Note: the PDK is modified. The flow below ran on ASAP7 with modified .lib files, in which the cells' delays, pin capacitances and power were randomly rescaled. The results are therefore not those of the original ASAP7. The other PDK files (.lef, .gds, wire RC) are unchanged.

==> config.mk <==
export PLATFORM = asap7
export DESIGN_NAME = pipeline_stall_ctrl
export DESIGN_NICKNAME = d
export VERILOG_FILES = /design/src/rtl/pipeline_stall_ctrl_pkg.sv /design/src/rtl/pipeline_stall_ctrl_sat_counter.sv /design/src/rtl/pipeline_stall_ctrl.sv
export SDC_FILE = /design/constraint.sdc
export NUM_CORES = 1
export LEC_CHECK = 0
export ABC_AREA = 1
export BC_NLDM_LIB_FILES = /design/modified/asap7sc7p5t_AO_RVT_FF_nldm_211120.lib /design/modified/asap7sc7p5t_INVBUF_RVT_FF_nldm_220122.lib /design/modified/asap7sc7p5t_OA_RVT_FF_nldm_211120.lib /design/modified/asap7sc7p5t_SIMPLE_RVT_FF_nldm_211120.lib /design/modified/asap7sc7p5t_SEQ_RVT_FF_nldm_220123.lib
export BUFFER_PORTS_ARGS = -buffer_cell BUFx2_ASAP7_75t_R
export CORE_AREA = 1 1 12.4 12.6
export CORNER = BC
export CTS_CLUSTER_SIZE = 8
export DETAILED_ROUTE_END_ITERATION = 10
export DIE_AREA = 0 0 13.4 13.6
export PLACE_DENSITY = 0.81
export SYNTH_ARGS = -nofsm -noshare
export SYNTH_HDL_FRONTEND = slang
export SYNTH_HIERARCHICAL = 1
export SYNTH_MINIMUM_KEEP_SIZE = 0
export SYNTH_SLANG_ARGS = --single-unit
export TNS_END_PERCENT = 20
==> constraint.sdc <==
# times in ps, capacitances in fF
create_clock -name clk -period 420 [get_ports clk]
set_input_delay 21 -clock clk [delete_from_list [all_inputs] [get_ports clk]]
set_output_delay 21 -clock clk [all_outputs]
set_load 1 [all_outputs]
==> src/rtl/pipeline_stall_ctrl_pkg.sv <==
// Shared types for the pipeline freeze/bubble/flush controller.
// Stage enable bundle ordered from PC down to the flush strobe.
package pipeline_stall_ctrl_pkg;

  typedef enum logic {
    RUN      = 1'b0,
    MEM_WAIT = 1'b1
  } pipe_ctrl_state_t;

  typedef struct packed {
    logic load_pc;
    logic if_id;
    logic id_ex;
    logic ex_mem;
    logic mem_wb;
    logic id_ex_nop;
    logic if_id_flush;
  } stage_en_t;

  localparam stage_en_t EN_FREEZE = '{
    load_pc: 1'b0, if_id: 1'b0, id_ex: 1'b0,
    ex_mem: 1'b0, mem_wb: 1'b0,
    id_ex_nop: 1'b0, if_id_flush: 1'b0
  };

  localparam stage_en_t EN_RESET = '{
    load_pc: 1'b0, if_id: 1'b0, id_ex: 1'b0,
    ex_mem: 1'b0, mem_wb: 1'b0,
    id_ex_nop: 1'b1, if_id_flush: 1'b1
  };

  localparam stage_en_t EN_ADVANCE = '{
    load_pc: 1'b1, if_id: 1'b1, id_ex: 1'b1,
    ex_mem: 1'b1, mem_wb: 1'b1,
    id_ex_nop: 1'b0, if_id_flush: 1'b0
  };

  localparam stage_en_t EN_REDIRECT = '{
    load_pc: 1'b1, if_id: 1'b1, id_ex: 1'b1,
    ex_mem: 1'b1, mem_wb: 1'b1,
    id_ex_nop: 1'b1, if_id_flush: 1'b1
  };

  // Hold PC and IF/ID, inject a bubble into ID/EX, let the back end drain.
  localparam stage_en_t EN_LOAD_USE = '{
    load_pc: 1'b0, if_id: 1'b0, id_ex: 1'b1,
    ex_mem: 1'b1, mem_wb: 1'b1,
    id_ex_nop: 1'b1, if_id_flush: 1'b0
  };

endpackage

==> src/rtl/pipeline_stall_ctrl_sat_counter.sv <==
// Saturating up-counter used for the stall and flush statistics.
// Holds at all-ones once reached.
module sat_counter #(
  parameter int CNT_WIDTH = 32
) (
  input  logic                 clk,
  input  logic                 rst,
  input  logic                 inc,
  output logic [CNT_WIDTH-1:0] count
);

  logic [CNT_WIDTH-1:0] count_q;

  always_ff @(posedge clk or posedge rst) begin
    if (rst) begin
      count_q <= '0;
    end else if (inc && !(&count_q)) begin
      count_q <= count_q + 1'b1;
    end
  end

  assign count = count_q;

endmodule

==> src/rtl/pipeline_stall_ctrl.sv <==
// Freeze/bubble/flush policy for the 5-stage pipe: cache-miss freeze,
// load-use bubble and branch redirect, with deferred redirect on freeze.
module pipeline_stall_ctrl
  import pipeline_stall_ctrl_pkg::*;
#(
  parameter int CNT_WIDTH = 32
) (
  input  logic                 clk,
  input  logic                 rst,
  input  logic                 hz_stall,
  input  logic                 br_redirect,
  input  logic                 icache_read,
  input  logic                 icache_resp,
  input  logic                 dcache_req,
  input  logic                 dcache_resp,
  output logic                 load_pc,
  output logic                 if_id_load,
  output logic                 id_ex_load,
  output logic                 ex_mem_load,
  output logic                 mem_wb_load,
  output logic                 id_ex_nop,
  output logic                 if_id_flush,
  output logic [CNT_WIDTH-1:0] stall_count,
  output logic [CNT_WIDTH-1:0] flush_count
);

  pipe_ctrl_state_t state_q, state_d;
  logic i_done_q, i_done_d;
  logic d_done_q, d_done_d;
  logic flush_pend_q, flush_pend_d;

  logic i_miss, d_miss, miss;
  logic redirect;
  logic flush_inc;
  stage_en_t en;

  assign i_miss = icache_read & ~icache_resp & ~i_done_q;
  assign d_miss = dcache_req & ~dcache_resp & ~d_done_q;
  assign miss   = i_miss | d_miss;
  assign redirect = br_redirect | flush_pend_q;

  always_ff @(posedge clk or posedge rst) begin
    if (rst) begin
      state_q      <= RUN;
      i_done_q     <= 1'b0;
      d_done_q     <= 1'b0;
      flush_pend_q <= 1'b0;
    end else begin
      state_q      <= state_d;
      i_done_q     <= i_done_d;
      d_done_q     <= d_done_d;
      flush_pend_q <= flush_pend_d;
    end
  end

  always_comb begin
    state_d      = state_q;
    i_done_d     = 1'b0;
    d_done_d     = 1'b0;
    flush_pend_d = 1'b0;
    if (miss) begin
      state_d  = MEM_WAIT;
      // Done flags only carry history across a wait, never out of RUN.
      i_done_d = (state_q == MEM_WAIT && i_done_q) | icache_resp;
      d_done_d = (state_q == MEM_WAIT && d_done_q) | dcache_resp;
      flush_pend_d = flush_pend_q | br_redirect;
    end else begin
      state_d = RUN;
    end
  end

  always_comb begin
    en = EN_ADVANCE;
    if (rst) begin
      en = EN_RESET;
    end else if (miss) begin
      en = EN_FREEZE;
    end else if (redirect) begin
      en = EN_REDIRECT;
    end else if (hz_stall) begin
      en = EN_LOAD_USE;
    end
  end

  assign load_pc     = en.load_pc;
  assign if_id_load  = en.if_id;
  assign id_ex_load  = en.id_ex;
  assign ex_mem_load = en.ex_mem;
  assign mem_wb_load = en.mem_wb;
  assign id_ex_nop   = en.id_ex_nop;
  assign if_id_flush = en.if_id_flush;

  assign flush_inc = ~miss & redirect;

  sat_counter #(
    .CNT_WIDTH(CNT_WIDTH)
  ) u_stall_cnt (
    .clk   (clk),
    .rst   (rst),
    .inc   (miss),
    .count (stall_count)
  );

  sat_counter #(
    .CNT_WIDTH(CNT_WIDTH)
  ) u_flush_cnt (
    .clk   (clk),
    .rst   (rst),
    .inc   (flush_inc),
    .count (flush_count)
  );

endmodule
==> asap7_excerpts/config.mk <==
# Some lines of asap7/config.mk
# The design's config.mk overrides what is set with ?=.
export DONT_USE_CELLS          = *x1p*_ASAP7* *xp*_ASAP7*
export DONT_USE_CELLS          += SDF* ICG*
export MIN_ROUTING_LAYER       ?= M2
export MIN_CLK_ROUTING_LAYER   ?= M4
export MAX_ROUTING_LAYER       ?= M7
==> asap7_excerpts/tech.lef <==
# Some lines of asap7/lef/asap7_tech_1x_201209.lef
LAYER M1
  TYPE ROUTING ;
  DIRECTION VERTICAL ;
  PITCH 0.036 ;
  WIDTH 0.018 ;
END M1
LAYER M2
  TYPE ROUTING ;
  DIRECTION HORIZONTAL ;
  WIDTH 0.018 ;
  PITCH 0.045 0.036 ;
END M2
LAYER M3
  TYPE ROUTING ;
  DIRECTION VERTICAL ;
  PITCH 0.036 ;
  WIDTH 0.018 ;
END M3
LAYER M4
  TYPE ROUTING ;
  DIRECTION HORIZONTAL ;
  PITCH 0.048 ;
  WIDTH 0.024 ;
END M4
LAYER M5
  TYPE ROUTING ;
  DIRECTION VERTICAL ;
  PITCH 0.048 ;
  WIDTH 0.024 ;
END M5
LAYER M6
  TYPE ROUTING ;
  DIRECTION HORIZONTAL ;
  PITCH 0.064 ;
  WIDTH 0.032 ;
END M6
LAYER M7
  TYPE ROUTING ;
  DIRECTION VERTICAL ;
  PITCH 0.064 ;
  WIDTH 0.032 ;
  TYPE ROUTING ;
  DIRECTION VERTICAL ;
END M7
# Some lines of asap7/lef/asap7sc7p5t_28_R_1x_220121a.lef
SITE asap7sc7p5t
  CLASS CORE ;
  SIZE 0.054 BY 0.270 ;
END asap7sc7p5t
==> asap7_excerpts/setRC.tcl <==
# Some lines of asap7/setRC.tcl
# kohm/um and fF/um, for estimates until the routed wires are extracted.
set_layer_rc -layer M2 -resistance 4.62311E-02 -capacitance 1.84542E-01
set_layer_rc -layer M3 -resistance 3.63251E-02 -capacitance 1.53955E-01
set_layer_rc -layer M4 -resistance 2.03083E-02 -capacitance 1.89434E-01
set_layer_rc -layer M5 -resistance 1.93005E-02 -capacitance 1.71593E-01
set_layer_rc -layer M6 -resistance 1.18619E-02 -capacitance 1.76146E-01
set_layer_rc -layer M7 -resistance 1.25311E-02 -capacitance 1.47030E-01
set_wire_rc -signal -resistance 3.23151E-02 -capacitance 1.73323E-01
set_wire_rc -clock -resistance 5.13971E-02 -capacitance 1.44549E-01
==> asap7_excerpts/modified/cells.lib <==
/* modified .lib: these are not the original PDK's values */
/* An excerpt, not the whole library; the values are the modified ones that the flow read. It holds,
   for a selection of cell families, the type with the most total area after synthesis of run 1.
   Some cells of the worst setup path after layout of run 1 are included. Delay tables are given for
   some arcs of that path, cut to the rows and columns near its slews and loads. The other tables
   are samples, cut to their first index points. Units and nominal conditions, the same in each
   file, are given once. Other cells, attributes and tables are omitted. */
/* /design/modified/asap7sc7p5t_INVBUF_RVT_FF_nldm_220122.lib (modified) */
library (asap7sc7p5t_INVBUF_RVT_FF_nldm_211120) {
  delay_model : table_lookup;
  capacitive_load_unit (1,ff);
  leakage_power_unit : "1pW";
  time_unit : "1ps";
  voltage_unit : "1V";
  nom_voltage : 0.77;
  lu_table_template (delay_template_7x7_x1) {
    variable_1 : input_net_transition;
    variable_2 : total_output_net_capacitance;
  }
  cell (BUFx12f_ASAP7_75t_R) {
    area : 0.26244;
    leakage_power () {
      value : 1163.75;
    }
    pin (Y) {
      direction : output;
      function : "A";
      timing () {
        related_pin : "A";
        timing_sense : positive_unate;
        timing_type : combinational;
        cell_rise (delay_template_7x7_x1) {
          index_1 ("5, 10, 20");
          index_2 ("5.76, 11.52, 23.04");
          values ( \
            "12.2403, 14.1741, 17.5176", \
            "13.8217, 15.7512, 19.0918", \
            "16.4094, 18.3612, 21.7159" \
          );
        }
      }
    }
    pin (A) {
      direction : input;
      capacitance : 2.83591;
      rise_capacitance : 2.83591;
      fall_capacitance : 2.83063;
    }
  }
  cell (INVx1_ASAP7_75t_R) {
    area : 0.04374;
    leakage_power () {
      value : 73.3864;
    }
    pin (Y) {
      direction : output;
      function : "!A";
    }
    pin (A) {
      direction : input;
      capacitance : 0.635856;
      rise_capacitance : 0.635821;
      fall_capacitance : 0.635856;
    }
  }
  cell (INVx3_ASAP7_75t_R) {
    area : 0.0729;
    pin (Y) {
      direction : output;
      function : "!A";
      timing () {
        related_pin : "A";
        timing_sense : negative_unate;
        timing_type : combinational;
        cell_fall (delay_template_7x7_x1) {
          index_1 ("20, 40, 80");
          index_2 ("5.76, 11.52, 23.04");
          values ( \
            "13.8833, 20.0546, 30.7825", \
            "17.8354, 26.0591, 38.617", \
            "22.7798, 33.7768, 50.3023" \
          );
        }
      }
    }
    pin (A) {
      direction : input;
      capacitance : 1.82229;
      rise_capacitance : 1.82156;
      fall_capacitance : 1.82229;
    }
  }
}
/* /design/modified/asap7sc7p5t_OA_RVT_FF_nldm_211120.lib (modified) */
library (asap7sc7p5t_OA_RVT_FF_nldm_211120) {
  lu_table_template (delay_template_7x7_x1) {
    variable_1 : input_net_transition;
    variable_2 : total_output_net_capacitance;
  }
  power_lut_template (power_template_7x7_x1) {
    variable_1 : input_transition_time;
    variable_2 : total_output_net_capacitance;
  }
  cell (OAI21x1_ASAP7_75t_R) {
    area : 0.11664;
    leakage_power () {
      value : 163.919;
    }
    pin (Y) {
      direction : output;
      function : "(!A1 * !A2) + (!B)";
      timing () {
        related_pin : "A1";
        timing_sense : negative_unate;
        timing_type : combinational;
        cell_rise (delay_template_7x7_x1) {
          index_1 ("20, 40, 80");
          index_2 ("0.72, 1.44, 2.88");
          values ( \
            "15.4837, 18.5861, 23.8835", \
            "20.0274, 24.0628, 30.8619", \
            "26.4707, 31.6883, 40.5738" \
          );
        }
      }
      internal_power () {
        related_pin : "B";
        when : "(!A1 * A2)";
        rise_power (power_template_7x7_x1) {
          index_1 ("5, 10");
          index_2 ("0.72, 1.44");
          values ( \
            "0.659047, 0.67179", \
            "0.643779, 0.651469" \
          );
        }
      }
    }
    pin (A1) {
      direction : input;
      capacitance : 1.49944;
      rise_capacitance : 1.49944;
      fall_capacitance : 1.48215;
    }
    pin (A2) {
      direction : input;
      capacitance : 1.30549;
      rise_capacitance : 1.30391;
      fall_capacitance : 1.30549;
    }
    pin (B) {
      direction : input;
      capacitance : 1.66846;
      rise_capacitance : 1.66771;
      fall_capacitance : 1.66846;
    }
  }
}
/* /design/modified/asap7sc7p5t_SIMPLE_RVT_FF_nldm_211120.lib (modified) */
library (asap7sc7p5t_SIMPLE_RVT_FF_nldm_250407) {
  lu_table_template (delay_template_7x7) {
    variable_1 : input_net_transition;
    variable_2 : total_output_net_capacitance;
  }
  power_lut_template (power_template_7x7) {
    variable_1 : input_transition_time;
    variable_2 : total_output_net_capacitance;
  }
  cell (AND2x2_ASAP7_75t_R) {
    area : 0.08748;
    cell_leakage_power : 212.024;
    leakage_power () {
      value : 212.024;
    }
    pin (Y) {
      direction : output;
      function : "(A * B)";
      internal_power () {
        related_pin : "B";
        rise_power (power_template_7x7) {
          index_1 ("5, 10");
          index_2 ("1.44, 2.88, 5.76");
          values ( \
            "0.923958, 0.954813, 0.98451", \
            "0.909987, 0.936957, 0.969659" \
          );
        }
      }
    }
    pin (A) {
      direction : input;
      capacitance : 0.554216;
      rise_capacitance : 0.554216;
      fall_capacitance : 0.543151;
    }
    pin (B) {
      direction : input;
      capacitance : 0.565471;
      rise_capacitance : 0.564616;
      fall_capacitance : 0.565471;
    }
  }
  cell (AND2x4_ASAP7_75t_R) {
    area : 0.1458;
    pin (Y) {
      direction : output;
      function : "(A * B)";
      timing () {
        related_pin : "A";
        timing_sense : positive_unate;
        timing_type : combinational;
        cell_fall (delay_template_7x7) {
          index_1 ("5, 10, 20, 40, 80, 160");
          index_2 ("2.88, 5.76, 11.52, 23.04, 46.08");
          values ( \
            "16.5554, 19.1435, 23.571, 31.6533, 47.3673", \
            "18.5257, 21.1143, 25.5444, 33.6409, 49.3589", \
            "22.3575, 24.9441, 29.3786, 37.4719, 53.1902", \
            "28.2867, 30.9917, 35.5185, 43.6851, 59.4002", \
            "36.7148, 39.625, 44.3222, 52.586, 68.3441", \
            "48.8916, 52.0913, 57.1486, 65.5981, 81.3842" \
          );
        }
      }
    }
    pin (A) {
      direction : input;
      capacitance : 1.10572;
      rise_capacitance : 1.10572;
      fall_capacitance : 1.08357;
    }
    pin (B) {
      direction : input;
      capacitance : 1.06555;
      rise_capacitance : 1.06366;
      fall_capacitance : 1.06555;
    }
  }
  cell (NAND2x1_ASAP7_75t_R) {
    area : 0.08748;
    cell_leakage_power : 131.441;
    leakage_power () {
      value : 131.441;
    }
    pin (Y) {
      direction : output;
      function : "(!A) + (!B)";
      timing () {
        related_pin : "A";
        timing_sense : negative_unate;
        timing_type : combinational;
        cell_rise (delay_template_7x7) {
          index_1 ("5, 10, 20");
          index_2 ("0.72, 1.44");
          values ( \
            "13.8813, 17.4654", \
            "16.8152, 20.4207", \
            "22.0068, 26.2967" \
          );
        }
      }
    }
    pin (A) {
      direction : input;
      capacitance : 1.41346;
      rise_capacitance : 1.41346;
      fall_capacitance : 1.36936;
    }
    pin (B) {
      direction : input;
      capacitance : 1.41552;
      rise_capacitance : 1.41341;
      fall_capacitance : 1.41552;
    }
  }
  cell (NOR2x1_ASAP7_75t_R) {
    area : 0.08748;
    cell_leakage_power : 68.8093;
    leakage_power () {
      value : 68.8093;
    }
    pin (Y) {
      direction : output;
      function : "(!A * !B)";
    }
    pin (A) {
      direction : input;
      capacitance : 1.15481;
      rise_capacitance : 1.11592;
      fall_capacitance : 1.15481;
    }
    pin (B) {
      direction : input;
      capacitance : 1.17044;
      rise_capacitance : 1.17044;
      fall_capacitance : 1.16836;
    }
  }
  cell (NOR2x2_ASAP7_75t_R) {
    area : 0.1458;
    pin (Y) {
      direction : output;
      function : "(!A * !B)";
      timing () {
        related_pin : "A";
        timing_sense : negative_unate;
        timing_type : combinational;
        cell_fall (delay_template_7x7) {
          index_1 ("40, 80");
          index_2 ("2.88, 5.76, 11.52");
          values ( \
            "29.2468, 37.9793, 52.1836", \
            "38.022, 49.5129, 68.1403" \
          );
        }
      }
      timing () {
        related_pin : "B";
        timing_sense : negative_unate;
        timing_type : combinational;
        cell_rise (delay_template_7x7) {
          index_1 ("40, 80");
          index_2 ("2.88, 5.76, 11.52");
          values ( \
            "26.5294, 36.7836, 52.7439", \
            "33.9385, 47.3602, 68.3705" \
          );
        }
      }
    }
    pin (A) {
      direction : input;
      capacitance : 2.23481;
      rise_capacitance : 2.16111;
      fall_capacitance : 2.23481;
    }
    pin (B) {
      direction : input;
      capacitance : 2.36017;
      rise_capacitance : 2.36017;
      fall_capacitance : 2.3557;
    }
  }
  cell (OR2x2_ASAP7_75t_R) {
    area : 0.08748;
    cell_leakage_power : 198.646;
    leakage_power () {
      value : 198.646;
    }
    pin (Y) {
      direction : output;
      function : "(A) + (B)";
      timing () {
        related_pin : "A";
        timing_sense : positive_unate;
        timing_type : combinational;
        cell_rise (delay_template_7x7) {
          index_1 ("5, 10, 20");
          index_2 ("1.44, 2.88");
          values ( \
            "18.7116, 21.7971", \
            "20.7562, 23.8336", \
            "24.6095, 27.6869" \
          );
        }
      }
    }
    pin (A) {
      direction : input;
      capacitance : 0.551154;
      rise_capacitance : 0.539051;
      fall_capacitance : 0.551154;
    }
    pin (B) {
      direction : input;
      capacitance : 0.54916;
      rise_capacitance : 0.54916;
      fall_capacitance : 0.548612;
    }
  }
  cell (TIEHIx1_ASAP7_75t_R) {
    area : 0.04374;
    cell_leakage_power : 2.35238;
    leakage_power () {
      value : 2.35238;
    }
    pin (H) {
      direction : output;
      function : "1";
    }
  }
  cell (XOR2x2_ASAP7_75t_R) {
    area : 0.16038;
    cell_leakage_power : 384.837;
    leakage_power () {
      value : 384.837;
    }
    pin (Y) {
      direction : output;
      function : "(A * !B) + (!A * B)";
      timing () {
        related_pin : "A";
        timing_sense : non_unate;
        timing_type : combinational;
        cell_rise (delay_template_7x7) {
          index_1 ("5, 10");
          index_2 ("1.44, 2.88, 5.76");
          values ( \
            "33.094, 36.7978, 43.1027", \
            "35.1961, 38.9058, 45.2095" \
          );
        }
      }
    }
    pin (A) {
      direction : input;
      capacitance : 1.28462;
      rise_capacitance : 1.18515;
      fall_capacitance : 1.28462;
    }
    pin (B) {
      direction : input;
      capacitance : 1.39544;
      rise_capacitance : 1.39544;
      fall_capacitance : 1.38701;
    }
  }
}
/* /design/modified/asap7sc7p5t_SEQ_RVT_FF_nldm_220123.lib (modified) */
library (asap7sc7p5t_SEQ_RVT_FF_nldm_220123) {
  lu_table_template (delay_template_7x7) {
    variable_1 : input_net_transition;
    variable_2 : total_output_net_capacitance;
  }
  power_lut_template (passive_power_template_7x1) {
    variable_1 : input_transition_time;
  }
  cell (DFFASRHQNx1_ASAP7_75t_R) {
    area : 0.37908;
    leakage_power () {
      value : 421.383;
    }
    pin (QN) {
      direction : output;
      function : "IQN";
      timing () {
        related_pin : "CLK";
        timing_sense : non_unate;
        timing_type : rising_edge;
        cell_rise (delay_template_7x7) {
          index_1 ("10, 20");
          index_2 ("5.76, 11.52");
          values ( \
            "93.1652, 119.895", \
            "97.5566, 124.277" \
          );
        }
      }
    }
    pin (CLK) {
      direction : input;
      capacitance : 0.493089;
      rise_capacitance : 0.493089;
      fall_capacitance : 0.492899;
      internal_power () {
        when : "(!D * !RESETN * !SETN * !QN)";
        rise_power (passive_power_template_7x1) {
          index_1 ("5, 10, 20");
          values ( \
            "0.471645, 0.464821, 0.458211" \
          );
        }
      }
    }
    pin (D) {
      direction : input;
      capacitance : 0.61096;
      rise_capacitance : 0.61096;
      fall_capacitance : 0.608101;
    }
    pin (RESETN) {
      direction : input;
      capacitance : 0.786851;
      rise_capacitance : 0.786851;
      fall_capacitance : 0.784297;
    }
    pin (SETN) {
      direction : input;
      capacitance : 1.14117;
      rise_capacitance : 1.13887;
      fall_capacitance : 1.14117;
    }
    ff (IQN,IQNN) {
      clear : "!SETN";
      clocked_on : "CLK";
      next_state : "!D";
      preset : "!RESETN";
    }
  }
}
Results with the modified .lib:
# == Word-level counts from Yosys, hierarchy flattened ==
# Cells that the tools add are included.
# word_totals
register_bits,68
input_bits,8
output_inout_bits,71
word_cells,38
# op_classes
n_addsub,2
mux,8
n_bitwise,14
reduce_logical,8
# op_table
cell,n
$add A32 B1 Y32 const B,2
$reduce_and A32 Y1,2
$mux W7,4
$and A1 B1 Y1,5
$not A1 Y1,5
$logic_and A1 B1 Y1,4
$mux W1,4
$or A1 B1 Y1,4
$logic_not A1 Y1,2

# == Longest topological paths before layout ==
# Gate-level depths: netlist of run 1.
# depth
word_depth,7
ltp_mapped,10
ltp_nobuf,9

# == Hierarchy ==
# The synthesis of run 1 kept the hierarchy.
# modules_own_cells
mod,instances,cells_per_inst,area_per_inst_um2,seq_area_each_um2
sat_counter,2,266,34.977,12.131
pipeline_stall_ctrl,1,35,4.199,1.516

# == Worst setup path after synthesis of run 1 ==
# No wires, ideal clock.
# synth_timing
path_type,register to register
from,reg d_done_q
to,"reg u_flush_cnt.count_q[26], in the netlist u_flush_cnt/count[26]"
setup_time_ps,24.2
t_arrival_ps,282.6
t_required_ps,395.8
path_slack_ps,113.2
stages_incl_launch_ff,10
n_path_buf,1
period_less_slack_ps,306.8
cell_sequence,DFFASRHQNx1 -> AND3x4 -> INVx1 -> AND3x1 -> BUFx2 -> AND3x1 -> AND3x1 -> AND3x1 -> AND2x2 -> XOR2x2
# synth_via
elab_chain_cells,6
# synth_lines
element,line_no,text
start: declaration,pipeline_stall_ctrl.sv:29,"logic d_done_q, d_done_d;"
start signal: assignment,pipeline_stall_ctrl.sv:51,d_done_q <= d_done_d;
$not A1 Y1,pipeline_stall_ctrl.sv:38,assign d_miss = dcache_req & ~dcache_resp & ~d_done_q;
$and A1 B1 Y1,pipeline_stall_ctrl.sv:38,
$or A1 B1 Y1,pipeline_stall_ctrl.sv:39,assign miss = i_miss | d_miss;
$not A1 Y1,pipeline_stall_ctrl.sv:93,assign flush_inc = ~miss & redirect;
$and A1 B1 Y1,pipeline_stall_ctrl.sv:93,
via flush_inc,pipeline_stall_ctrl.sv:34,logic flush_inc;
$logic_and A1 B1 Y1,pipeline_stall_ctrl_sat_counter.sv:17,end else if (inc && !(&count_q)) begin
end signal: assignment,pipeline_stall_ctrl_sat_counter.sv:18,count_q <= count_q + 1'b1;
end: declaration,pipeline_stall_ctrl_sat_counter.sv:12,logic [CNT_WIDTH-1:0] count_q;
# The timed path passes the listed nets, and every way through them passes these cells.
# A chain may end at the register's enable or synchronous reset.

# == Final worst setup path of run 1 ==
# layout_timing
from,"reg u_flush_cnt.count_q[10], in the netlist u_flush_cnt/count[10]"
to,"reg u_flush_cnt.count_q[23], in the netlist u_flush_cnt/count[23]"
# layout_via
elab_chain_cells,3
word_cells_on_any_way,4
cone_classes,add/sub (1); reduce/logical (3)
# layout_lines
element
branches (longest 3 deep; another with $add A32 B1 Y32)
# Parallel ways; which one is timed is not known.

# == Use of the excerpt's cells after synthesis of run 1 ==
# synth_cells_by_type
cell_type,n,total_area_um2
DFFASRHQNx1,68,25.777
AND2x2,97,8.486
OAI21x1,71,8.281
XOR2x2,50,8.019
NOR2x1,50,4.374
INVx1,84,3.674
AND2x4,12,1.750
BUFx12f,6,1.575
NOR2x2,10,1.458
NAND2x1,8,0.700
INVx3,4,0.292
OR2x2,3,0.262
TIEHIx1,3,0.131
other types (9),101,9.375
all cells,567,74.154

# == Slew, load and delay along the final worst setup path of run 1 ==
# Loads are pin plus wire capacitance. Wire resistance can move a delay away from a plain table lookup.
# layout_path_start
path_type,register to register
launch_clock_arrival_ps,48.5
# layout_arcs
cell_type,arc,edges,wire_delay_in_ps,input_transition_ps,load_cap_fF,cell_delay_ps
DFFASRHQNx1,CLK -> QN,rise -> rise,0.0,16.7,6.38,98.8
NOR2x2,A -> Y,rise -> fall,0.5,78.3,2.97,37.9
AND2x4,A -> Y,fall -> fall,0.3,43.0,3.57,29.5
AND2x4,A -> Y,fall -> fall,0.3,10.8,3.59,19.4
AND2x4,A -> Y,fall -> fall,0.3,9.5,4.30,19.4
AND2x4,A -> Y,fall -> fall,0.6,11.0,33.08,38.4
NOR2x2,B -> Y,fall -> rise,3.9,57.3,3.30,31.3
INVx3,A -> Y,rise -> fall,0.3,41.2,17.73,31.4
OAI21x1,A1 -> Y,fall -> rise,4.1,50.5,0.79,22.1
# layout_capture
t_arrival_ps,386.9
t_required_ps,447.3
path_slack_ps,60.4

Results with the modified .lib:
==> reports/metrics.yaml, run 1 <==
numPortBuffers: 78
wl_mm: 1.45
ys_ff_latch: 68
min_period_over_period: 0.856
cts_tree: "built"
dp_hpwl_mm: 1.17
switching_share: 0.288
tightest_slew_ps: 239
grt_pass1_wl_mm: 2.35
hp-start: "icache_read"
worstHoldEndpoint: "flush_pend_q$_DFF_PP0_"
grt_max_degree: 33
num_io_pins: 79
switchingPower_mw: 0.282
drt-m2-wl_um: 542
yosys_warnings: 34
critPathRequiredTime_ps: 447
netlist.area_leader.share: 0.348
slew_violations: 0
critical-path-slowest-cell: "DFFASRHQNx1"
route.detailed.drc: 0
grt_usage: 0.102
dieHeight_um: 13.6
drive_gt1_frac: 0.399
r2r_slack_ps: 60
wl_m3_um: 677
final_cell_mix: "97 x AND2x2, 85 x BUFx2, 84 x INVx1, 71 x OAI21x1"
ir_drop_uv: 5380
p_leak_nw: 113
r2r-start: "u_flush_cnt/count[10]$_DFFE_PP0P_"
instances_no_fill: 801
routedWlPerCell_um: 1.82
dp_cells: 780
clkTransAtPathRegs_ps: 17
cts_resized: 0
combPwrFrac: 0.334
utilization: 0.663
yosysUniqueCellTypes: 22
cts_buffers: 9
max_cap_violations: 0
p_seq_frac: 0.387
fill_cells: 741
hold_violations: 0
setup_viol: 0
clkPwrFrac: 0.279
start_util: 0.577
grt-ovfl-total: 0
powerDensity_nw_per_um2: 11500
hp-class: "input pin to register"
postPlaceCellArea_um2: 82.9
insertion_delay_ps: 49
clock_skew_ps: 3.28
setup_ws_ps: 60.4
yosysTopAreaCell: "DFFASRHQNx1"
dieArea_um2: 182
ant_nets: 0
core_area_um2: 129
ys_seq_area_frac: 0.348
row_count: 42
root_buffer: "BUFx4"
diodes: 0
rsz0062_at_grt: "no"
dr_wl_m4_um: 191
vias: 5271
rr_worst_depth: 8
chipWidth_um: 13.4
vias_per_cell: 6.58
cts.sinks: 68
finalSetupTns_ps: 0
grt_pass1_vias: 4800
crit_fanout: 21
finalWeightedCongestion: 0.591
r2r_end: "u_flush_cnt/count[23]$_DFFE_PP0P_"
worstPathArrival_ps: 387
status: "complete, no violations"
slew_headroom: 0.252
maxClockFrequency_ghz: 2.78
syn_to_final_growth_pct: 14.9
drt_first_iter_violations: 73
synthTopCellsByArea: "DFFASRHQNx1 35%, AND2x2 11%, OAI21x1 11%"
cp_cell_sequence: "NOR2x2 > AND2x4 > AND2x4 > AND2x4 > AND2x4 > NOR2x2 > INVx3 > OAI21x1"
p_int_mw: 0.699
synth_cells: 567
syn_avg_cell_area_um2: 0.131
pre_cts_slack_ps: 67.3
startpoint_type: "register"
power_mw: 0.982
cpMostUsedCell: "AND2x4"
htreeDepth: 3
fin_nets: 721
cts_buffer_depth: 2
final_area_um2: 85.2
synth_area_um2: 74.2
hold_depth: 4
hold_slack_ps: 3.16
dr.pass1.iters: 3
end_kind: "register"
max_stage_delay_ps: 99
min_period_ps: 360
layout_commonest_cell: "AND2x2"
path_class: "register to register"
[worst max-delay path: cells and delay by family, from the launching register on]
kind                   cells  cell delay, ps
AOI/OAI and AO/OA          1              22
buffers and inverters      1              31
and+or+nand+nor            6             176
DFF                        1              99
[synth_stat cells]
cell and count:
INVx1 84, AND4x1 15, BUFx6f 1, BUFx12f 6, AND3x1 65, BUFx2 5, DFFASRHQNx1 68, AND3x4 2
NOR2x1 50, OR2x2 3, NOR2x2 10, TIEHIx1 3, XOR2x2 50, NAND2x1 8, XOR2x1 2, AND2x2 97
OA21x2 3, BUFx3 4, OAI21x1 71, INVx2 4, AND2x4 12, INVx3 4
[kinds of logic (layout without fill, tap and decap cells)]
logic type                Yosys count  in the layout  synth area share
and+or+nand+nor                   262            262             0.332
buffers and inverters             108            193            0.0895
xor gates and xnor gates           52             52             0.113
DFF                                68             68             0.348
AOI/OAI and AO/OA                  74             74             0.116
other                               3             68           0.00177
[sequential cells by signal, indices dropped and copies added, names as in the netlist]
name / cells
u_flush_cnt/count: 32
u_stall_cnt/count: 32
d_done_q: 1
flush_pend_q: 1
i_done_q: 1
state_q: 1
[per-layer routing]
layer,vias up,global-route usage,part of all wire
M1,1983,-,-
M2,2861,0.252,0.37
M3,378,0.192,0.47
M4,49,0.0259,0.13
M5,0,0.0306,0.028
M6,0,0,0
M7,-,0,0
[worst max path at each step]
stage                                      startpoint  slack [ps]  cells past startpoint                                end
floorplan                          d_done_q$_DFF_PP0_         113                      9  u_flush_cnt/count[26]$_DFFE_PP0P_
global placement    u_flush_cnt/count[10]$_DFFE_PP0P_          72                      8  u_flush_cnt/count[22]$_DFFE_PP0P_
detailed placement  u_flush_cnt/count[10]$_DFFE_PP0P_          67                      8  u_flush_cnt/count[23]$_DFFE_PP0P_
CTS                 u_flush_cnt/count[10]$_DFFE_PP0P_          65                      8  u_flush_cnt/count[23]$_DFFE_PP0P_
global route        u_flush_cnt/count[10]$_DFFE_PP0P_          51                      8  u_flush_cnt/count[23]$_DFFE_PP0P_
finish              u_flush_cnt/count[10]$_DFFE_PP0P_          60                      8  u_flush_cnt/count[23]$_DFFE_PP0P_
[timing repair]
item / in CTS / in global routing
endpoints found under the hold margin: 6 / 0
hold buffers: 6 / 0
setup buffers: 0 / 0
[cell type report]
cell class              count  area (um2)  area share
multi-input cells         388        41.6       0.488
flip-flops and latches     68        25.8       0.302
repair buffers             86        6.30      0.0739
inverters                  92        4.20      0.0493
tie cells                  68        2.97      0.0349
well taps                  84        2.45      0.0287
clock buffers              15        1.92      0.0226
[power groups by stage]
stage / registers [mW] / logic (mW) / clock network (mW)
after floorplan: 0.382 / 0.258 / 0
after global placement: 0.386 / 0.322 / 0
after detailed placement: 0.387 / 0.326 / 0
after CTS: 0.379 / 0.329 / 0.276
after global routing: 0.382 / 0.341 / 0.284
final: 0.380 / 0.328 / 0.274
(Power assumes the default switching activity.)
==> run 2, diff against run 1 <==
Settings changed: CELL_PAD_IN_SITES_DETAIL_PLACEMENT set to 1, CELL_PAD_IN_SITES_GLOBAL_PLACEMENT set to 2, CORE_AREA 1 1 12.4 12.6 to 1 1 14.9 15.1, DIE_AREA 0 0 13.4 13.6 to 0 0 15.9 16.1, PLACE_DENSITY 0.81 to unset, PLACE_DENSITY_LB_ADDON set to 0.1.
Results with the modified .lib:
==> reports/metrics.yaml, run 2 (synthesis gave the netlist of run 1 again) <==
wl_mm: 1.72  # was 1.45 mm
hp-class: "input pin to register"  # unchanged
p_leak_nw: 114  # was 113 nW
startpoint_type: "register"  # unchanged
powerDensity_nw_per_um2: 11500  # about the same
r2r-start: "u_stall_cnt/count[10]$_DFFE_PP0P_"  # was u_flush_cnt/count[10]$_DFFE_PP0P_
switchingPower_mw: 0.294  # was 0.282 mW
cts_tree: "built"  # unchanged
ir_drop_uv: 2540  # was 5380 uV
grt_max_degree: 33  # unchanged
max_cap_violations: 0  # unchanged
dieArea_um2: 256  # was 182 um2
num_io_pins: 79  # unchanged
numPortBuffers: 78  # unchanged
ant_nets: 0  # unchanged
crit_start: "u_stall_cnt/count[10]$_DFFE_PP0P_"  # was u_flush_cnt/count[10]$_DFFE_PP0P_
dr.pass1.iters: 3  # unchanged
postCtsSetupBuffers: 0  # unchanged
r2r_end: "u_stall_cnt/count[23]$_DFFE_PP0P_"  # was u_flush_cnt/count[23]$_DFFE_PP0P_
rr_worst_depth: 8  # unchanged
grt-ovfl-total: 0  # unchanged
dieHeight_um: 16.1  # was 13.6 um
route.detailed.drc: 0  # unchanged
syn_to_final_growth_pct: 16.2  # was 14.9%
cts_buffer_depth: 2  # unchanged
grt_pass1_wl_mm: 2.70  # was 2.35 mm
clkTransAtPathRegs_ps: 18  # was 17 ps
cts_buffers: 9  # unchanged
end_kind: "register"  # unchanged
p_int_mw: 0.696  # was 0.699 mW
row_count: 51  # was 42
chipWidth_um: 15.9  # was 13.4 um
critPathRequiredTime_ps: 449  # was 447 ps
finalWeightedCongestion: 0.557  # was 0.591
drt_first_iter_violations: 84  # was 73
drive_gt1_frac: 0.403  # was 0.399
crit_fanout: 21  # unchanged
worstPathArrival_ps: 390  # was 387 ps
min_period_ps: 362  # was 360 ps
diodes: 0  # unchanged
grt_pass1_vias: 5139  # was 4800
root_buffer: "BUFx4"  # unchanged
finalSetupTns_ps: 0  # unchanged
hold_violations: 0  # unchanged
vias: 5125  # was 5271
min_period_over_period: 0.861  # was 0.856
core_area_um2: 190  # was 129 um2
fin_nets: 725  # was 721
slew_violations: 0  # unchanged
slew_headroom: 0.225  # was 0.252
maxClockFrequency_ghz: 2.76  # was 2.78 GHz
routedWlPerCell_um: 2.09  # was 1.82 um
start_util: 0.390  # was 0.577
p_seq_frac: 0.379  # was 0.387
r2r_slack_ps: 58  # was 60 ps
layout_commonest_cell: "AND2x2"  # unchanged
switching_share: 0.297  # was 0.288
cts_resized: 0  # unchanged
dp_hpwl_mm: 1.37  # was 1.17 mm
tightest_slew_ps: 248  # was 239 ps
clkPwrFrac: 0.282  # was 0.279
final_cell_mix: "97 x AND2x2, 85 x BUFx2, 84 x INVx1, 71 x OAI21x1"  # unchanged
htreeDepth: 3  # unchanged
vias_per_cell: 6.22  # was 6.58
insertion_delay_ps: 50  # was 49 ps
power_mw: 0.990  # was 0.982 mW
combPwrFrac: 0.339  # was 0.334
setup_viol: 0  # unchanged
cts.sinks: 68  # unchanged
rsz0062_at_grt: "no"  # unchanged
grt_usage: 0.0838  # was 0.102
endpoint: "u_stall_cnt/count[23]$_DFFE_PP0P_"  # was u_flush_cnt/count[23]$_DFFE_PP0P_
clock_skew_ps: 3.34  # was 3.28 ps
path_class: "register to register"  # unchanged
status: "complete, no violations"  # unchanged
hold_slack_ps: 3.25  # was 3.16 ps
## run 2: changes by cell type in the layout (fill, tap and decap cells not counted), sizes merged
cell  delta
BUF      +3
INV      +2
## run 2: repair_timing
item                                    CTS  global route
endpoints found under the hold margin     6             0
hold buffers                              6             0
endpoints found under the setup margin    0             0
## run 2: worst min path at each step
stage / from / end / slack, ps / cells past startpoint
floorplan: rst / d_done_q$_DFF_PP0_ / 6 / 1
global placement: rst / flush_pend_q$_DFF_PP0_ / 24 / 2
detailed placement: rst / flush_pend_q$_DFF_PP0_ / 25 / 2
CTS: dcache_resp / d_done_q$_DFF_PP0_ / 1 / 6
global route: dcache_req / i_done_q$_DFF_PP0_ / 2 / 3
finish: dcache_resp / d_done_q$_DFF_PP0_ / 3 / 6
## run 2: area by class of cell
class,count,area [um2]
timing repair buffer,90,6.65
multi-input combinational,388,41.6
clock inverter,2,0.160
tap,102,2.97
clock buffer,14,1.81
inverter,92,4.20
fill,1332,104
tie,68,2.97
sequential,68,25.8
## run 2: through the flow
stage,std cells,setup slack [ps],instance area [um2],utilization
after global placement,802,66.2,83.7,0.440
after global routing,824,47.7,86.2,0.453
after CTS,824,61.0,86.2,0.453
final,824,58.3,86.2,0.453
after detailed placement,802,62.0,83.7,0.440
after floorplan,632,113,77.0,-
## run 2: worst max-delay path, cell delays in order, from the launching register on
cell         delay (ps)
DFFASRHQNx1          99
NOR2x2               38
AND2x4               30
AND2x4               20
AND2x4               19
AND2x4               38
NOR2x2               31
INVx3                31
OAI21x1              23
## run 2: per-layer routing
| metal | vias to the layer above | global-route usage | routed length (um) |
|---|---|---|---|
| M1 | 1992 | - | - |
| M2 | 2884 | 0.220 | 790 |
| M3 | 209 | 0.147 | 745 |
| M4 | 40 | 0.0261 | 146 |
| M5 | 0 | 0.0211 | 39 |
| M6 | 0 | 0 | 0 |
| M7 | - | 0 | 0 |
## run 2: power groups by stage
| stage | registers [mW] | clock network (mW) | logic [mW] |
|---|---|---|---|
| final | 0.375 | 0.279 | 0.336 |
| after CTS | 0.376 | 0.282 | 0.339 |
| after global placement | 0.384 | 0 | 0.335 |
| after global routing | 0.379 | 0.289 | 0.352 |
| after floorplan | 0.382 | 0 | 0.258 |
| after detailed placement | 0.384 | 0 | 0.337 |
==> run 3, diff against run 2 <==
Settings changed: CORE_AREA 1 1 14.9 15.1 to 1 1 15 15.2, DIE_AREA 0 0 15.9 16.1 to 0 0 16 16.2, SYNTH_HIERARCHICAL 1 to unset, SYNTH_MINIMUM_KEEP_SIZE 0 to unset.
Results with the modified .lib:
==> reports/metrics.yaml, run 3 <==
worstPathArrival_ps: 386  # was 390 ps
synth_comb_area_leader: "simple AND/OR/NAND/NOR gates"  # unchanged
yosysTopAreaCell: "DFFASRHQNx1"  # unchanged
min_period_over_period: 0.856  # was 0.861
cpMostUsedCell: "AND2x2"  # was AND2x4
syn_avg_cell_area_um2: 0.124  # was 0.131 um2
clkPwrFrac: 0.188  # was 0.282
insertion_delay_ps: 50  # about the same
status: "complete, no violations"  # unchanged
dp_hpwl_mm: 1.44  # was 1.37 mm
vias_per_cell: 6.23  # was 6.22
cp_cell_sequence: "NOR2x1 > AND2x2 > AND2x2 > AND2x4 > AOI21x1 > INVx4 > OAI21x1"  # was NOR2x2 > AND2x4 > AND2x4 > AND2x4 > AND2x4 > NOR2x2 > INVx3 > OAI21x1
yosys-top-cells-count: "123 x AND2x2, 102 x INVx1, 84 x OAI21x1, 68 x DFFASRHQNx1, 46 x NOR2x1"  # was 97 x AND2x2, 84 x INVx1, 71 x OAI21x1, 68 x DFFASRHQNx1, 65 x AND3x1
synth_flop_cell: "DFFASRHQNx1"  # unchanged
cts_buffer_depth: 2  # unchanged
synth_area_um2: 73.1  # was 74.2 um2
core_area_um2: 196  # was 190 um2
synth_cells: 591  # was 567
vias: 5309  # was 5125
dr.pass1.iters: 3  # unchanged
max_stage_delay_ps: 93  # was 99 ps
start_util: 0.374  # was 0.390
powerDensity_nw_per_um2: 15100  # was 11500 nW/um2
cp_top_family: "simple AND/OR/NAND/NOR gates"  # unchanged
min_period_ps: 360  # was 362 ps
syn_to_final_growth_pct: 17.5  # was 16.2%
combPwrFrac: 0.426  # was 0.339
final_cell_mix: "123 x AND2x2, 101 x INVx1, 87 x BUFx2, 84 x OAI21x1"  # was 97 x AND2x2, 85 x BUFx2, 84 x INVx1, 71 x OAI21x1
chipWidth_um: 16  # was 15.9 um
slew_headroom: 0.567  # was 0.225
async_flop_share: 1.00  # unchanged
htreeDepth: 3  # unchanged
setup_ws_ps: 60.5  # was 58.3 ps
fill_cells: 1341  # was 1332
critical-path-slowest-cell: "DFFASRHQNx1"  # unchanged
num_io_pins: 79  # unchanged
row_count: 52  # was 51
wl_mm: 1.81  # was 1.72 mm
path_buf_inv: 1  # unchanged
synth-adder-area-share: 0  # unchanged
drive_gt1_frac: 0.394  # was 0.403
end_kind: "register"  # unchanged
root_buffer: "BUFx4"  # unchanged
yosysMostFrequentCell: "AND2x2"  # unchanged
grt_pass1_wl_mm: 2.85  # was 2.70 mm
synthTopCellsByArea: "DFFASRHQNx1 35%, AND2x2 15%, OAI21x1 13%"  # was DFFASRHQNx1 35%, AND2x2 11%, OAI21x1 11%
setup_viol: 0  # unchanged
finalWeightedCongestion: 0.605  # was 0.557
netlist.area_leader.share: 0.352  # was 0.348
dp_cells: 830  # was 802
synth_compound_area_frac: 0.169  # was 0.116
clock_skew_ps: 3.94  # was 3.34 ps
hp-class: "input pin to register"  # unchanged
grt_pass1_vias: 5453  # was 5139
yosys.area_share.simple: 0.323  # was 0.332
grt-ovfl-total: 0  # unchanged
cts_tree: "built"  # unchanged
yosys_warnings: 1  # was 34
finalSetupTns_ps: 0  # unchanged
cts.sinks: 68  # unchanged
instances_no_fill: 852  # was 824
hold_violations: 0  # unchanged
rsz0062_at_grt: "no"  # unchanged
routedWlPerCell_um: 2.12  # was 2.09 um
crit_fanout: 11  # was 21
drt_first_iter_violations: 47  # was 84
dieArea_um2: 259  # was 256 um2
diodes: 0  # unchanged
maxClockFrequency_ghz: 2.78  # was 2.76 GHz
fin_nets: 753  # was 725
grt_max_degree: 53  # was 33
cts_resized: 0  # unchanged
pre_cts_slack_ps: 60.5  # was 62.0 ps
route.detailed.drc: 0  # unchanged
switching_share: 0.319  # was 0.297
grt_usage: 0.0870  # was 0.0838
synth-xor-area-share: 0.0658  # was 0.113
ant_nets: 0  # unchanged
p_leak_nw: 107  # was 114 nW
switchingPower_mw: 0.415  # was 0.294 mW
max_cap_violations: 0  # unchanged
ys_ff_latch: 68  # unchanged
layout_commonest_cell: "AND2x2"  # unchanged
path_class: "register to register"  # unchanged
postCtsSetupBuffers: 0  # unchanged
ys_seq_area_frac: 0.352  # was 0.348
p_int_mw: 0.886  # was 0.696 mW
ir_drop_uv: 3050  # was 2540 uV
tightest_slew_ps: 139  # was 248 ps
startpoint_type: "register"  # unchanged
clkTransAtPathRegs_ps: 19  # was 18 ps
slew_violations: 0  # unchanged
dieHeight_um: 16.2  # was 16.1 um
yosysUniqueCellTypes: 25  # was 22
critPathRequiredTime_ps: 446  # was 449 ps
numPortBuffers: 78  # unchanged
p_seq_frac: 0.386  # was 0.379
cts_buffers: 9  # unchanged
==> run 3: path summary, 6_finish.rpt <==
check                      slack, ps                         startpoint  cells after the start                                end
max                               60  u_flush_cnt.count[20]$_DFFE_PP0P_                      7  u_flush_cnt.count[23]$_DFFE_PP0P_
min                                6                         dcache_req                      4                 i_done_q$_DFF_PP0_
max reg2reg                       60  u_flush_cnt.count[20]$_DFFE_PP0P_                      7  u_flush_cnt.count[23]$_DFFE_PP0P_
min reg2reg                       68  u_stall_cnt.count[31]$_DFFE_PP0P_                      1  u_stall_cnt.count[31]$_DFFE_PP0P_
max in group asynchronous        353                                rst                      5  u_stall_cnt.count[21]$_DFFE_PP0P_
min in group asynchronous         14                                rst                      5  u_flush_cnt.count[28]$_DFFE_PP0P_
==> run 3: cells by family after synthesis <==
| family | after synthesis |
|---|---|
| flops | 68 |
| simple gates | 261 |
| other cells | 1 |
| compound gates | 109 |
| xor+xnor | 30 |
| buf+inv | 122 |
==> run 3: worst register-to-register path: stages, from the launching register on <==
cell,delay [ps]
DFFASRHQNx1,93
NOR2x1,42
AND2x2,30
AND2x2,19
AND2x4,18
AOI21x1,64
INVx4,44
OAI21x1,26
==> run 3: power groups by stage <==
stage	Combinational, mW	Clock, mW	Sequential, mW
floorplan	0.420	0	0.503
global placement	0.553	0	0.510
detailed placement	0.556	0	0.512
CTS	0.560	0.248	0.503
global route	0.581	0.256	0.507
finish	0.555	0.244	0.502
==> run 3: what timing repair did <==
action / CTS / global route
setup endpoints to repair: 0 / 0
hold buffers: 8 / 0
endpoints found under the hold margin: 18 / 0
==> run 3: metal layers <==
layer | track usage | part of all wire | vias up | wire, um
M1 | - | - | 2078 | -
M2 | 0.170 | 0.37 | 3030 | 672
M3 | 0.205 | 0.56 | 150 | 1010
M4 | 0.0226 | 0.042 | 51 | 76
M5 | 0.0203 | 0.028 | 0 | 50
M6 | 0 | 0 | 0 | 0
M7 | 0 | 0 | - | 0
==> run 3: layout make-up <==
type	instances	area, um2	area share
clock buffers	13	1.57	0.0183
repair buffers	94	7.03	0.0818
multi-input cells	400	40.9	0.475
clock inverters	1	0.0729	0.000848
flip-flops and latches	68	25.8	0.300
tie cells	68	2.97	0.0346
inverters	104	4.62	0.0538
well taps	104	3.03	0.0353
==> run 3: per-stage QoR <==
| step | total power [mW] | util | area [um2] | hold slack, ps |
|---|---|---|---|---|
| after CTS | 1.31 | 0.439 | 85.9 | 4.38 |
| after global placement | 1.06 | 0.428 | 83.7 | 24.1 |
| after detailed placement | 1.07 | 0.428 | 83.7 | 23.9 |
| after floorplan | 0.923 | - | 76.1 | 19.2 |
| final | 1.30 | 0.439 | 85.9 | 6.49 |
| after global routing | 1.34 | 0.439 | 85.9 | 4.53 |
